--- src/rtl/audio_pkg.sv ---
// rtl/audio_pkg.sv - shared widths and types for the audio output path
package audio_pkg;
  localparam int AUDIO_SAMPLE_W = 16;
  localparam int I2S_SLOT_BITS  = 32;
  localparam int I2S_FRAME_BITS = 64;
  localparam int PSG_OUT_W      = 23;
  localparam int BIT_CNT_W      = $clog2(I2S_FRAME_BITS);

  typedef logic signed [AUDIO_SAMPLE_W-1:0] sample_t;
  typedef logic [BIT_CNT_W-1:0]             bit_cnt_t;
endpackage

--- src/rtl/audio_sat.sv ---
// rtl/audio_sat.sv - arithmetic right shift followed by signed saturation
module audio_sat #(
  parameter int IN_W  = 23,
  parameter int OUT_W = 16,
  parameter int SHIFT = 6
) (
  input  logic signed [IN_W-1:0]  i_x,
  output logic signed [OUT_W-1:0] o_y
);
  localparam logic signed [IN_W-1:0] MAX_V = IN_W'(2 ** (OUT_W - 1) - 1);
  localparam logic signed [IN_W-1:0] MIN_V = ~MAX_V;

  logic signed [IN_W-1:0] w_y;

  assign w_y = i_x >>> SHIFT;

  always_comb begin
    o_y = w_y[OUT_W-1:0];
    if (w_y > MAX_V) begin
      o_y = {1'b0, {(OUT_W-1){1'b1}}};
    end else if (w_y < MIN_V) begin
      o_y = {1'b1, {(OUT_W-1){1'b0}}};
    end
  end
endmodule

--- src/rtl/audio_i2s_tx.sv ---
// rtl/audio_i2s_tx.sv - paces the PSG once per frame and serialises 16-bit
// saturated left/right samples as a Philips I2S stream
module audio_i2s_tx
  import audio_pkg::*;
#(
  parameter int BCLK_DIV = 4,
  parameter int SHIFT    = 6
) (
  input  logic                        i_clk,
  input  logic                        i_rst,
  input  logic signed [PSG_OUT_W-1:0] i_left_in,
  input  logic signed [PSG_OUT_W-1:0] i_right_in,
  output logic                        o_next_sample,
  output logic                        o_i2s_bclk,
  output logic                        o_i2s_lrck,
  output logic                        o_i2s_data
);
  localparam int DIV_W = (BCLK_DIV > 1) ? $clog2(BCLK_DIV) : 1;
  localparam logic [DIV_W-1:0] DIV_LAST = DIV_W'(BCLK_DIV - 1);

  logic [DIV_W-1:0] r_div_cnt;
  bit_cnt_t         r_bit_cnt;
  logic             r_bclk;
  logic             r_lrck;
  logic             r_data;
  logic             r_next_sample;
  sample_t          r_hold_l;
  sample_t          r_hold_r;

  logic     w_tick;
  bit_cnt_t w_bit_nxt;
  sample_t  w_slot;
  logic [3:0] w_idx;
  logic     w_data_nxt;
  sample_t  w_sat_l;
  sample_t  w_sat_r;

  audio_sat #(.IN_W(PSG_OUT_W), .OUT_W(AUDIO_SAMPLE_W), .SHIFT(SHIFT)) u_sat_l (
    .i_x (i_left_in),
    .o_y (w_sat_l)
  );

  audio_sat #(.IN_W(PSG_OUT_W), .OUT_W(AUDIO_SAMPLE_W), .SHIFT(SHIFT)) u_sat_r (
    .i_x (i_right_in),
    .o_y (w_sat_r)
  );

  assign w_tick    = (r_div_cnt == DIV_LAST);
  assign w_bit_nxt = r_bit_cnt + BIT_CNT_W'(1);
  assign w_slot    = w_bit_nxt[BIT_CNT_W-1] ? r_hold_r : r_hold_l;
  assign w_idx     = 4'(5'd16 - w_bit_nxt[4:0]);

  // Slot bit 0 is the one-BCLK I2S delay; the word occupies bits 1..16.
  always_comb begin
    w_data_nxt = 1'b0;
    if (w_bit_nxt[4:0] >= 5'd1 && w_bit_nxt[4:0] <= 5'd16) begin
      w_data_nxt = w_slot[w_idx];
    end
  end

  always_ff @(posedge i_clk) begin
    if (i_rst) begin
      r_div_cnt     <= '0;
      r_bit_cnt     <= '1;
      r_bclk        <= 1'b0;
      r_lrck        <= 1'b0;
      r_data        <= 1'b0;
      r_next_sample <= 1'b0;
      r_hold_l      <= '0;
      r_hold_r      <= '0;
    end else begin
      r_next_sample <= 1'b0;
      r_div_cnt     <= w_tick ? '0 : r_div_cnt + DIV_W'(1);
      if (w_tick) begin
        r_bclk <= ~r_bclk;
        // Falling edge: advance the bit and present the next data bit.
        if (r_bclk) begin
          r_bit_cnt <= w_bit_nxt;
          r_lrck    <= w_bit_nxt[BIT_CNT_W-1];
          r_data    <= w_data_nxt;
          if (w_bit_nxt == '0) begin
            r_hold_l      <= w_sat_l;
            r_hold_r      <= w_sat_r;
            r_next_sample <= 1'b1;
          end
        end
      end
    end
  end

  assign o_next_sample = r_next_sample;
  assign o_i2s_bclk    = r_bclk;
  assign o_i2s_lrck    = r_lrck;
  assign o_i2s_data    = r_data;
endmodule

--- config.mk ---
export PLATFORM = asap7
export DESIGN_NAME = audio_i2s_tx
export DESIGN_NICKNAME = d
export VERILOG_FILES = /design/src/rtl/audio_pkg.sv /design/src/rtl/audio_sat.sv /design/src/rtl/audio_i2s_tx.sv
export SDC_FILE = /design/constraint.sdc
export NUM_CORES = 1
export LEC_CHECK = 0
export BUFFER_PORTS_ARGS = -buffer_cell BUFx2_ASAP7_75t_R
export CORE_UTILIZATION = 30
export CORNER = BC
export CTS_CLUSTER_DIAMETER = 50
export DETAILED_ROUTE_END_ITERATION = 10
export SLEW_MARGIN = 20
export SYNTH_ARGS = -nofsm -noshare
export SYNTH_HDL_FRONTEND = slang
export SYNTH_SLANG_ARGS = --single-unit
--- constraint.sdc ---
# times in ps, capacitances in fF
create_clock -name i_clk -period 225 [get_ports i_clk]
set_input_delay 22.5 -clock i_clk [delete_from_list [all_inputs] [get_ports i_clk]]
set_output_delay 22.5 -clock i_clk [all_outputs]
set_load 2 [all_outputs]
# ---- Word level (Yosys, flattened, before mapping)
# Cells that the tools add are included.
dict set report word_totals {
  mem_bits_rw 0
  memories 0
  latch_bits 0
  in_bits 48
  regBits 44
  rom_bits 0
  output_inout_bits 4
}
dict set report classes {
  n_shift 0
  mul 0
  muxes 9
  n_reduce_logical 6
  n_addsub 3
  bitwise_logic 2
  div 0
  eq_ne 1
  magnitude_cmp 7
}
# op count
set ops {}
lappend ops {{2-to-1 mux 16 bit} 5}
lappend ops {{> comparator 17 x 16 -> 1 bit (second input constant)} 2}
lappend ops {{less-than comparator 17 x 16 -> 1 bit (second input constant)} 2}
lappend ops {{adder 6 x 1 -> 6 bit (second input constant)} 1}
lappend ops {{logical NOT 6 bit} 1}
lappend ops {{>= comparator 5 x 1 -> 1 bit (second input constant)} 1}
lappend ops {{less-or-equal comparator 5 bit (second input constant)} 1}
lappend ops {{less-than comparator 4 x 5 -> 1 bit (second input constant)} 1}
lappend ops {{binary-select mux 1 bit (select 4 bit)} 1}
lappend ops {{subtractor 1 x 4 -> 4 bit (first input constant)} 1}
lappend ops {{2-to-1 mux 1 bit} 3}
lappend ops {{AND reduction 3 bit} 1}
lappend ops {{OR reduction 3 bit} 1}
lappend ops {{adder 2 x 1 -> 2 bit (second input constant)} 1}
lappend ops {{equality test 2 bit (second input constant)} 1}
lappend ops {{inverter 1 bit} 2}
lappend ops {{AND reduction 2 bit} 1}
lappend ops {{OR reduction 2 bit} 1}
lappend ops {{logical AND 1 bit} 1}

# ---- Depth between registers and ports, before layout
# Gate-level depths: netlist of run 1.
dict set report logic_depth {
  depth_word 5
  ltp_mapped 7
  mapped_depth_nobuf 6
}

# ---- Cells and area by module
# A second synthesis of run 1 with hierarchy kept.
dict set report hier_totals {
  cells_unflattened 271
  hier_area_um2 36.115
}
# mod cells_per_inst area_per_inst_um2 n_inst
set modules_own_cells {}
lappend modules_own_cells {audio_i2s_tx 231 30.924 1}
lappend modules_own_cells {audio_sat 20 2.595 2}

# ---- Least setup slack after synthesis of run 1
# OpenSTA, ideal clock, no wires.
dict set report synth_path {
  kind {register -> register}
  from {register r_bit_cnt[2]}
  to {register r_hold_l[10]}
  arrival_ps 199.9
  setup_time_ps 15.0
  slack_ps 10.1
  path_stages_with_launch 8
  path_buffers 1
  synth_period_minus_slack_ps 214.9
  cell_sequence {DFFHQNx1 OR5x1 OR3x2 NOR2x2 OA21x2 BUFx6f OA21x2 AO21x2}
}
dict set report synth_via {
  elab_chain_len 3
}
# item line
set synth_lines {}
lappend synth_lines {{start: declaration} audio_i2s_tx.sv:22} ;# bit_cnt_t r_bit_cnt;
lappend synth_lines {{start signal: assignment} audio_i2s_tx.sv:78} ;# r_bit_cnt <= w_bit_nxt;
lappend synth_lines {{adder 6 x 1 -> 6 bit} audio_i2s_tx.sv:49} ;# assign w_bit_nxt = r_bit_cnt + BIT_CNT_W'(1);
lappend synth_lines {{logical NOT 6 bit} audio_i2s_tx.sv:81} ;# if (w_bit_nxt == '0) begin
lappend synth_lines {{AND reduction 3 bit (no source line)} --}
lappend synth_lines {{end signal: assignment} audio_i2s_tx.sv:82} ;# r_hold_l <= w_sat_l;
lappend synth_lines {{end: declaration} audio_i2s_tx.sv:27} ;# sample_t r_hold_l;
# No other way between the ends.
# A chain may end at the register's enable or synchronous reset.

# ---- Final worst setup path of run 1
dict set report layout_path {
  from {register r_bit_cnt[3]}
  to {register r_hold_r[10]}
}
dict set report layout_via {
  elab_chain_len 3
}
# item line
set layout_lines {}
lappend layout_lines {{adder 6 x 1 -> 6 bit} audio_i2s_tx.sv:49}
lappend layout_lines {{logical NOT 6 bit} audio_i2s_tx.sv:81}
lappend layout_lines {{AND reduction 3 bit (no source line)} --}
lappend layout_lines {{end signal: assignment} audio_i2s_tx.sv:83} ;# r_hold_r <= w_sat_r;
lappend layout_lines {{end: declaration} audio_i2s_tx.sv:28} ;# sample_t r_hold_r;
# No other way between the ends.

==> flow_summary.yaml, run 1 <==
floorplan:
  initial_core_util_pct: 30.8
  die_h_um: 12.5
  ios: 52
  rows: 38
  core_area_um2: 107
  die_x_um: 12.5
  die_area_um2: 156
routing:
  avgViaCountPerCell: 5.74
  vias: 2229
  wl_um: 620
  drc_errors: 0
  wl_per_cell_um: 1.60
  initialDrtViolationCount: 59
  dr.pass1.iters: 4
  ant_nets: 0
worst_setup_path:
  worstReg2RegStart: "r_bit_cnt[3]$_SDFFE_PP1P_"
  endpoint_kind: "flop"
  r2r_cells: 5
  worstSetupPathType: "reg -> reg"
  r2r_end: "r_hold_r[10]$_SDFFE_PP0P_"
  required_ps: 266
  endpoint: "r_hold_r[10]$_SDFFE_PP0P_"
  critPathLaunch: "r_bit_cnt[3]$_SDFFE_PP1P_"
  start_kind: "flop"
  crit_arrival_ps: 253
  worstPathMaxFanout: 30
  r2r_slack_ps: 13
placed_design:
  pre_cts_ws_ps: 14.7
  gp_congestion: 0.553
  port_buffers: 39
  post-dp-hpwl_um: 479
  dpl.cell_count: 378
synthesis:
  synth_cell_types: 32
  synth_cells: 264
  synth_nets: 312
  yosysWarnings: 1
  syn_area_per_cell_um2: 0.125
  yosysSeqAreaShare_pct: 38.8
  ys_ff_latch: 44
  syn-cell-area_um2: 33.1
sta:
  worst_hold_slack_ps: 5.29
  max_slew_margin_pct: 72.3
  finalCritPeriodShare_pct: 94.3
  fin_tns_setup_ps: 0
  finalClockSkew_ps: 4.10
  worst_slack_ps: 12.7
  fin_crit_ps: 212
  hold_viol: 0
  setup_violations: 0
  finalMaxSlewViolations: 0
  tightestPinTransition_ps: 88.7
  fmax_mhz: 4710
  rsz0062_at_grt: "no"
power:
  power.leakage_nw: 27.8
  power.density_mw_per_mm2: 14400
  clock_power_share_pct: 38.4
  p_sw_mw: 0.124
  pwr-share-seq_pct: 52.8
  peakVddDrop_mv: 4.33
  power.internal_mw: 0.441
  combPwrFrac_pct: 8.7
  switching_share_pct: 21.9
run_status:
  status: "complete, no violations"
clock_tree:
  cts-htree-levels: 2
  clk_path_buf_depth: 2
  cts.clk_slew.worst_paths_ps: 31
  cts_made_buffers: 5
  root_buffer: "BUFx2"
  cts_tree: "done"
  clk_latency_ps: 41
  clock_sinks: 44
finish:
  n_antenna_cell: 0
  nNetsFinal: 360
  fillers: 575
  drive_above_1_share_pct: 45.2
  stdcell_count: 388
  postLayoutCoreUtil_pct: 36.6
  area_growth_pct: 18.9
grt:
  track_usage_pct: 5.09
  grt_pass1_vias: 2264
  grt_max_degree: 31
  grt_first_pass_wirelength_mm: 1.01
  grt_overflow: 0
min_path:
  hold_path.class: "in -> reg"
job:
  maxCapViolations: 0
[cells in the mapped netlist, drive strengths merged]
cell type | n | area share [%]
BUF | 13 | 3.7
OAI21 | 2 | 0.70
OR2 | 2 | 0.62
OA221 | 1 | 0.70
AO31 | 4 | 2.8
OA21 | 32 | 9.9
AO32 | 2 | 0.70
AND4 | 2 | 0.62
DFFHQN | 44 | 39
AND3 | 12 | 3.2
INV | 43 | 5.7
OR5 | 2 | 0.70
OA211 | 4 | 1.4
AOI21 | 2 | 0.70
AO21 | 42 | 12
XNOR2 | 4 | 1.9
AO221 | 1 | 0.44
OR4 | 4 | 1.2
NOR2 | 4 | 1.2
AND2 | 7 | 1.9
OA31 | 2 | 1.3
XOR2 | 1 | 0.48
OR3 | 13 | 3.5
NOR3 | 1 | 0.48
NAND2 | 20 | 5.3
[critical path: stages (launching register included)]
cell and delay (ps):
DFFHQNx1 43, OR5x1 40, OR3x2 30, BUFx3 19, AND2x2 36, AO21x2 31
[layout make-up]
class / count / area (um2) / area share [%]
Clock buffer: 7 / 1.04 / 2.63
Inverter: 43 / 1.88 / 4.78
Multi-Input combinational cell: 164 / 17.1 / 43.6
Sequential cell: 44 / 12.8 / 32.6
Tap cell: 76 / 2.22 / 5.63
Timing Repair Buffer: 54 / 4.23 / 10.7
[metrics by stage]
stage	power, mW	instance area [um2]
floorplan	0.340	33.1
CTS	0.568	39.3
global route	0.579	39.3
global placement	0.359	38.1
detailed placement	0.359	38.1
finish	0.565	39.3
[worst min path at each step]
stage / from / endpoint / slack, ps / cells after the start
detailed placement: i_rst / o_next_sample$_SDFF_PP0_ / 45 / 2
floorplan: i_rst / o_next_sample$_SDFF_PP0_ / 20 / 1
finish: i_left_in[10] / r_hold_l[4]$_SDFFE_PP0P_ / 5 / 3
CTS: i_right_in[22] / r_hold_r[15]$_SDFFE_PP0P_ / 1 / 2
global placement: i_rst / o_next_sample$_SDFF_PP0_ / 44 / 2
global route: i_left_in[10] / r_hold_l[4]$_SDFFE_PP0P_ / 3 / 3
[sequential cells by signal, indices dropped and copies added, names as in the netlist]
signal	count
r_hold_l	16
o_next_sample	1
r_bit_cnt	6
r_div_cnt	2
o_i2s_data	1
o_i2s_bclk	1
r_hold_r	16
o_i2s_lrck	1
[metal layers]
layer | routed length, um | track usage, % | vias to the layer above | part of all wire [%]
M7 | 0 | 0 | - | 0
M6 | 0 | 0 | 0 | 0
M5 | 26 | 1.65 | 0 | 4.2
M4 | 39 | 2.02 | 30 | 6.3
M3 | 277 | 9.63 | 83 | 45
M2 | 277 | 11.6 | 1132 | 45
M1 | - | - | 984 | -
[cell usage in the layout, fill, tap and decap left out, types with 2 or more instances in the layout]
| master | instances |
|---|---|
| OA211x2 | 4 |
| BUFx2 | 47 |
| AND2x2 | 7 |
| DFFHQNx1 | 44 |
| XNOR2x2 | 4 |
| NAND2x1 | 20 |
| AO32x1 | 2 |
| BUFx6f | 2 |
| OA21x2 | 32 |
| AO31x2 | 4 |
| OA31x2 | 2 |
| INVx1 | 43 |
| OAI21x1 | 2 |
| AND3x1 | 12 |
| AO21x1 | 22 |
| BUFx3 | 10 |
| AOI21x1 | 2 |
| OR3x1 | 11 |
| NOR2x1 | 3 |
| OR4x1 | 4 |
| AO21x2 | 20 |
| AND4x1 | 2 |
| OR3x2 | 2 |
| OR5x1 | 2 |
[repair_timing]
| action | CTS | global route |
|---|---|---|
| resized for setup | 0 | 0 |
| setup buffers | 0 | 0 |
| hold endpoints to repair | 6 | 1 |
| hold buffers | 2 | 1 |
[logic make-up (layout without fill, tap and decap cells)]
logic type      count (synthesis)  after routing  synth area share, %
flops                          44             44                 38.8
buf+inv                        56            104                 9.43
simple gates                   67             67                 18.7
compound gates                 92             92                 30.7
xor+xnor                        5              5                 2.42
[power by group through the flow]
stage | sequential [mW] | clock [mW] | combinational, mW
after floorplan | 0.313 | 0 | 0.0278
after global placement | 0.311 | 0 | 0.0483
after detailed placement | 0.311 | 0 | 0.0487
after CTS | 0.299 | 0.220 | 0.0496
after global routing | 0.299 | 0.228 | 0.0520
final | 0.299 | 0.217 | 0.0494
No activity file was read; power rests on OpenSTA's default activity.
==> inputs of run 2 (changes only) <==
--- a/config.mk
+++ b/config.mk
@@ -13,4 +13,6 @@
 export SLEW_MARGIN = 20
 export SYNTH_ARGS = -nofsm -noshare
 export SYNTH_HDL_FRONTEND = slang
+export SYNTH_HIERARCHICAL = 1
+export SYNTH_MINIMUM_KEEP_SIZE = 0
 export SYNTH_SLANG_ARGS = --single-unit
==> flow_summary.yaml, run 2 <==
routing:
  wl_m3_um: 307
  wl_um: 673
  dr.pass1.iters: 3
  avgViaCountPerCell: 6.19
  m4_wirelength_um: 44
  wl_per_cell_um: 1.73
  ant_nets: 0
  drc_errors: 0
  vias: 2416
  initialDrtViolationCount: 60
  routedLengthm2_um: 301
floorplan:
  die_h_um: 13.0
  core_area_um2: 118
  initial_core_util_pct: 30.7
  rows: 40
  die_x_um: 13.0
  ios: 52
  die_area_um2: 168
synthesis:
  synth_compound_area_share_pct: 18.0
  synth_cells: 271
  synthAdderAreaFrac_pct: 10.9
  syn_area_per_cell_um2: 0.133
  ys_ff_latch: 44
  synthArstFlopShare_pct: 0
  yosysTopAreaCellShare_pct: 35.5
  synthFlopType: "DFFHQNx1"
  yosys.area_share.simple_pct: 22.8
  synth_cell_types: 31
  syn-cell-area_um2: 36.1
  synth_nets: 319
  synth_common_cells: "NAND2x1 (49), DFFHQNx1 (44), OA211x2 (42)"
  synth_area_leaders: "DFFHQNx1 (36%), OA211x2 (14%), NAND2x1 (12%)"
  yosysWarnings: 34
  yosysSeqAreaShare_pct: 35.5
  yosysTopAreaCell: "DFFHQNx1"
  yosysMostFrequentCell: "NAND2x1"
  synth_comb_area_leader: "simple AND/OR/NAND/NOR gates"
  synth_xor_area_share_pct: 2.75
placed_design:
  pre_cts_ws_ps: 7.82
  gp_congestion: 0.607
  post-dp-hpwl_um: 515
  port_buffers: 39
job:
  maxCapViolations: 0
clock_tree:
  clock_sinks: 44
  cts.clk_slew.worst_paths_ps: 18
  clk_path_buf_depth: 2
  postCtsResizedCells: 0
  cts_made_buffers: 5
  postCtsSetupRepairBufs: 0
  cts_hold_buf: 1
  clk_latency_ps: 42
  root_buffer: "BUFx4"
  cts_tree: "done"
  cts-htree-levels: 2
run_status:
  status: "complete, no violations"
finish:
  area_growth_pct: 14.1
  final_common_cell: "NAND2x1"
  drive_above_1_share_pct: 50.6
  n_antenna_cell: 0
  layout_common_cells: "NAND2x1 (49), DFFHQNx1 (44), OA211x2 (42), BUFx2 (41), MAJx2 (30)"
  nNetsFinal: 358
  reg_top3: "r_hold_l (16), r_hold_r (16), r_bit_cnt (6)"
  postLayoutCoreUtil_pct: 35.0
sta:
  max_slew_margin_pct: 78.3
  worst_slack_ps: 10.9
  finalMaxSlewViolations: 0
  fin_crit_ps: 214
  finalClockSkew_ps: 2.31
  worst_hold_slack_ps: 2.09
  hold_viol: 0
  rsz0062_at_grt: "no"
  setup_violations: 0
  fmax_mhz: 4670
  fin_tns_setup_ps: 0
  tightestPinTransition_ps: 69.5
  finalCritPeriodShare_pct: 95.2
worst_setup_path:
  crit_arrival_ps: 251
  worstPathCellList: "INVx2 -> OR4x1 -> AND5x1 -> NAND3x1 -> AO221x1 -> AO22x1 -> AO32x2"
  required_ps: 262
  slowest_stage: "DFFHQNx1"
  worstSetupPathType: "reg -> reg"
  worstPathMaxFanout: 10
  r2r_slack_ps: 11
  endpoint_kind: "flop"
  start_kind: "flop"
  cpPeakStageDelay_ps: 59
grt:
  grt_pass1_vias: 2254
  grt_overflow: 0
  track_usage_pct: 5.00
  grt_max_degree: 41
  grt_first_pass_wirelength_mm: 1.08
min_path:
  hold_path.class: "in -> reg"
power:
  peakVddDrop_mv: 2.95
  power.density_mw_per_mm2: 13200
  power.leakage_nw: 28.8
## run 2: changes by cell type after synthesis, moves of 18 or more
cell and change:
INVx1 -26, OA211x2 +38, MAJx2 +30, NAND2x1 +29, AO21x1 -18, OA21x2 -32, AO21x2 -20
## run 2: path summary, 6_finish.rpt
path | depth (start not counted) | from | end
worst max register to register | 7 | r_bit_cnt[5]$_SDFFE_PP1P_ | o_i2s_data$_SDFFE_PP0P_
worst min register to register | 2 | o_i2s_bclk$_SDFFE_PP0P_ | o_i2s_bclk$_SDFFE_PP0P_
worst min-delay path | 2 | i_left_in[22] | r_hold_l[15]$_SDFFE_PP0P_
worst max-delay path | 7 | r_bit_cnt[5]$_SDFFE_PP1P_ | o_i2s_data$_SDFFE_PP0P_
## run 2: metal layers
metal	share of wire, %	track usage [%]	up-vias
M5	3.0	1.61	0
M4	6.5	1.41	23
M1	-	-	1019
M3	46	9.24	107
M2	45	12.3	1267
M6	0	0	0
M7	0	0	-
## run 2: layout make-up
class                      instances  area, um2
clock buffer                       7      0.744
fill                             614       76.6
inverter                          20      0.919
multi-input combinational        181       19.7
sequential                        44       12.8
tap                               80       2.33
timing repair buffer              58       4.71
## run 2: kinds of logic after synthesis
logic type / Yosys count
xor gates and xnor gates: 6
DFF: 44
and+or+nand+nor: 89
AOI/OAI and AO/OA: 56
buffers and inverters: 46
adders and majority gates: 30
## run 2: stage by stage
stage | instance area [um2] | std cells | power [mW]
5_1_grt | 41.2 | 390 | 0.558
3_5_place_dp | 40.3 | 381 | 0.386
4_1_cts | 41.1 | 389 | 0.546
3_3_place_gp | 40.3 | 381 | 0.386
6_report | 41.2 | 390 | 0.542
2_1_floorplan | 36.1 | 271 | 0.371
## run 2: worst max-delay path, delay by kind of cell, from the launching register on
| kind | cells | cell delay [ps] |
|---|---|---|
| flops | 1 | 59 |
| simple gates | 3 | 62 |
| compound gates | 3 | 58 |
| buf+inv | 1 | 27 |
## run 2: report_power, final
group | leakage, nW | switching (mW) | internal, mW
Sequential | 7.00 | 0.00376 | 0.299
Combinational | 21.3 | 0.0319 | 0.0403
Clock | 0.554 | 0.0923 | 0.0749
==> inputs of run 3 (changes only) <==
--- a/config.mk
+++ b/config.mk
@@ -6,10 +6,12 @@
 export NUM_CORES = 1
 export LEC_CHECK = 0
 export BUFFER_PORTS_ARGS = -buffer_cell BUFx2_ASAP7_75t_R
+export CORE_ASPECT_RATIO = 0.75
 export CORE_UTILIZATION = 30
 export CORNER = BC
 export CTS_CLUSTER_DIAMETER = 50
 export DETAILED_ROUTE_END_ITERATION = 10
+export GPL_TIMING_DRIVEN = 0
 export SLEW_MARGIN = 20
 export SYNTH_ARGS = -nofsm -noshare
 export SYNTH_HDL_FRONTEND = slang
==> flow_summary.yaml, run 3 (synthesis gave the netlist of run 2 again) <==
sta:
  worst_hold_slack_ps: 2.87
  max_slew_margin_pct: 87.2
  worst_slack_ps: -1.14
  rsz0062_at_grt: "yes"
  finalClockSkew_ps: 3.42
  finalMaxSlewViolations: 0
  finalCritPeriodShare_pct: 101
  setup_violations: 1
  hold_viol: 0
  fmax_mhz: 4420
  tightestPinTransition_ps: 40.8
  fin_crit_ps: 226
worst_setup_path:
  worstPathCellList: "BUFx6f -> OR5x2 -> XNOR2x1 -> BUFx3 -> OAI21x1 -> AO221x1 -> AO22x1 -> AO32x2"
  crit_arrival_ps: 263
  start_kind: "flop"
  required_ps: 261
  worstPathMaxFanout: 4
  critPathBufInv: 2
  worstSetupPathType: "reg -> reg"
  cpPeakStageDelay_ps: 48
  endpoint_kind: "flop"
  critPathTopFamily: "compound AO/OA/AOI/OAI gates"
  slowest_stage: "OR5x2"
clock_tree:
  clock_sinks: 44
  cts_made_buffers: 5
  cts_tree: "done"
  cts.clk_slew.worst_paths_ps: 22
  clk_latency_ps: 44
  cts-htree-levels: 2
  root_buffer: "BUFx4"
  clk_path_buf_depth: 2
min_path:
  hold_path.class: "in -> reg"
routing:
  vias: 2598
  wl_per_cell_um: 1.88
  avgViaCountPerCell: 6.61
  ant_nets: 0
  routedLengthm2_um: 351
  dr.pass1.iters: 4
  initialDrtViolationCount: 59
  drc_errors: 0
  m4_wirelength_um: 64
  wl_um: 740
  wl_m3_um: 304
placed_design:
  post-dp-hpwl_um: 575
  port_buffers: 37
  gp_congestion: 0.561
finish:
  reg_top3: "r_hold_l (16), r_hold_r (16), r_bit_cnt (6)"
  area_growth_pct: 17.8
  nNetsFinal: 372
  final_common_cell: "BUFx2"
  layout_common_cells: "BUFx2 (53), NAND2x1 (49), DFFHQNx1 (44), OA211x2 (42), MAJx2 (30)"
  n_antenna_cell: 0
  postLayoutCoreUtil_pct: 36.7
  drive_above_1_share_pct: 52.9
floorplan:
  rows: 34
  die_area_um2: 169
  initial_core_util_pct: 31.1
  die_h_um: 11.5
  die_x_um: 14.7
  core_area_um2: 116
  ios: 52
grt:
  grt_overflow: 0
  grt_max_degree: 15
  track_usage_pct: 5.55
  grt_first_pass_wirelength_mm: 1.19
  grt_pass1_vias: 2432
power:
  power.leakage_nw: 30.4
  power.density_mw_per_mm2: 13200
  peakVddDrop_mv: 2.86
job:
  maxCapViolations: 0
run_status:
  status: "finished with violations"
  failed_checks: "negative setup slack"
[run 3: cell types whose count changed in the layout (fill, tap and decap cells not counted)]
cell | before | now
BUFx2 | 41 | 53
BUFx6f | 4 | 8
BUFx4f | 2 | 1
BUFx3 | 13 | 9
BUFx12f | 0 | 2
INVx5 | 0 | 1
INVx3 | 0 | 1
[run 3: worst paths after layout]
path / cells after the start / start / to / slack (ps)
min: 3 / i_rst / o_next_sample$_SDFF_PP0_ / 3
max reg2reg: 8 / r_bit_cnt[3]$_SDFFE_PP1P_ / o_i2s_data$_SDFFE_PP0P_ / -1
max: 8 / r_bit_cnt[3]$_SDFFE_PP1P_ / o_i2s_data$_SDFFE_PP0P_ / -1
min reg2reg: 2 / o_i2s_bclk$_SDFFE_PP0P_ / o_i2s_bclk$_SDFFE_PP0P_ / 48
[run 3: worst reg2reg max path, stage by stage (launching register included)]
cell and delay [ps]:
DFFHQNx1 40, BUFx6f 16, OR5x2 49, XNOR2x1 26, BUFx3 19, OAI21x1 8
AO221x1 23, AO22x1 18, AO32x2 20
[run 3: area by class of cell]
type	count	area [um2]
fill	586	73.5
buffer	26	2.76
tap	68	1.98
multi-input combinational	181	19.7
timing repair buffer	46	3.59
clock inverter	2	0.175
inverter	20	0.919
clock buffer	6	0.627
sequential	44	12.8
[run 3: repair_timing]
action / CTS / global route
pin swaps: 9 / 3
hold endpoints to repair: 5 / 0
setup buffers: 8 / 0
gates resized for setup: 0 / 2
hold buffers: 1 / 0
setup endpoints to repair: 10 / 10
[run 3: layer usage]
metal	up-vias	GRT usage, %	share of wire [%]
M1	1049	-	-
M2	1402	15.0	47
M3	125	8.91	41
M4	22	2.32	8.6
M5	0	1.22	2.7
M6	0	0	0
M7	-	0	0
[run 3: metrics by stage]
step	TNS (ps)	worst slack, ps	instances	instance area [um2]	total power, mW
after floorplan	0	1.41	271	36.1	0.371
after global placement	-50.1	-10.9	376	40.8	0.393
after detailed placement	-54.0	-10.5	376	40.8	0.393
after CTS	-0.173	-0.173	393	42.5	0.562
after global routing	-5.92	-5.92	393	42.5	0.575
final	-1.14	-1.14	393	42.5	0.560
[run 3: report_power, final]
part           total [mW]  internal, mW  switching (mW)  leakage (nW)
Clock               0.176        0.0704           0.106         0.598
Sequential          0.302         0.298         0.00374          7.00
Combinational      0.0812        0.0470          0.0342          22.8
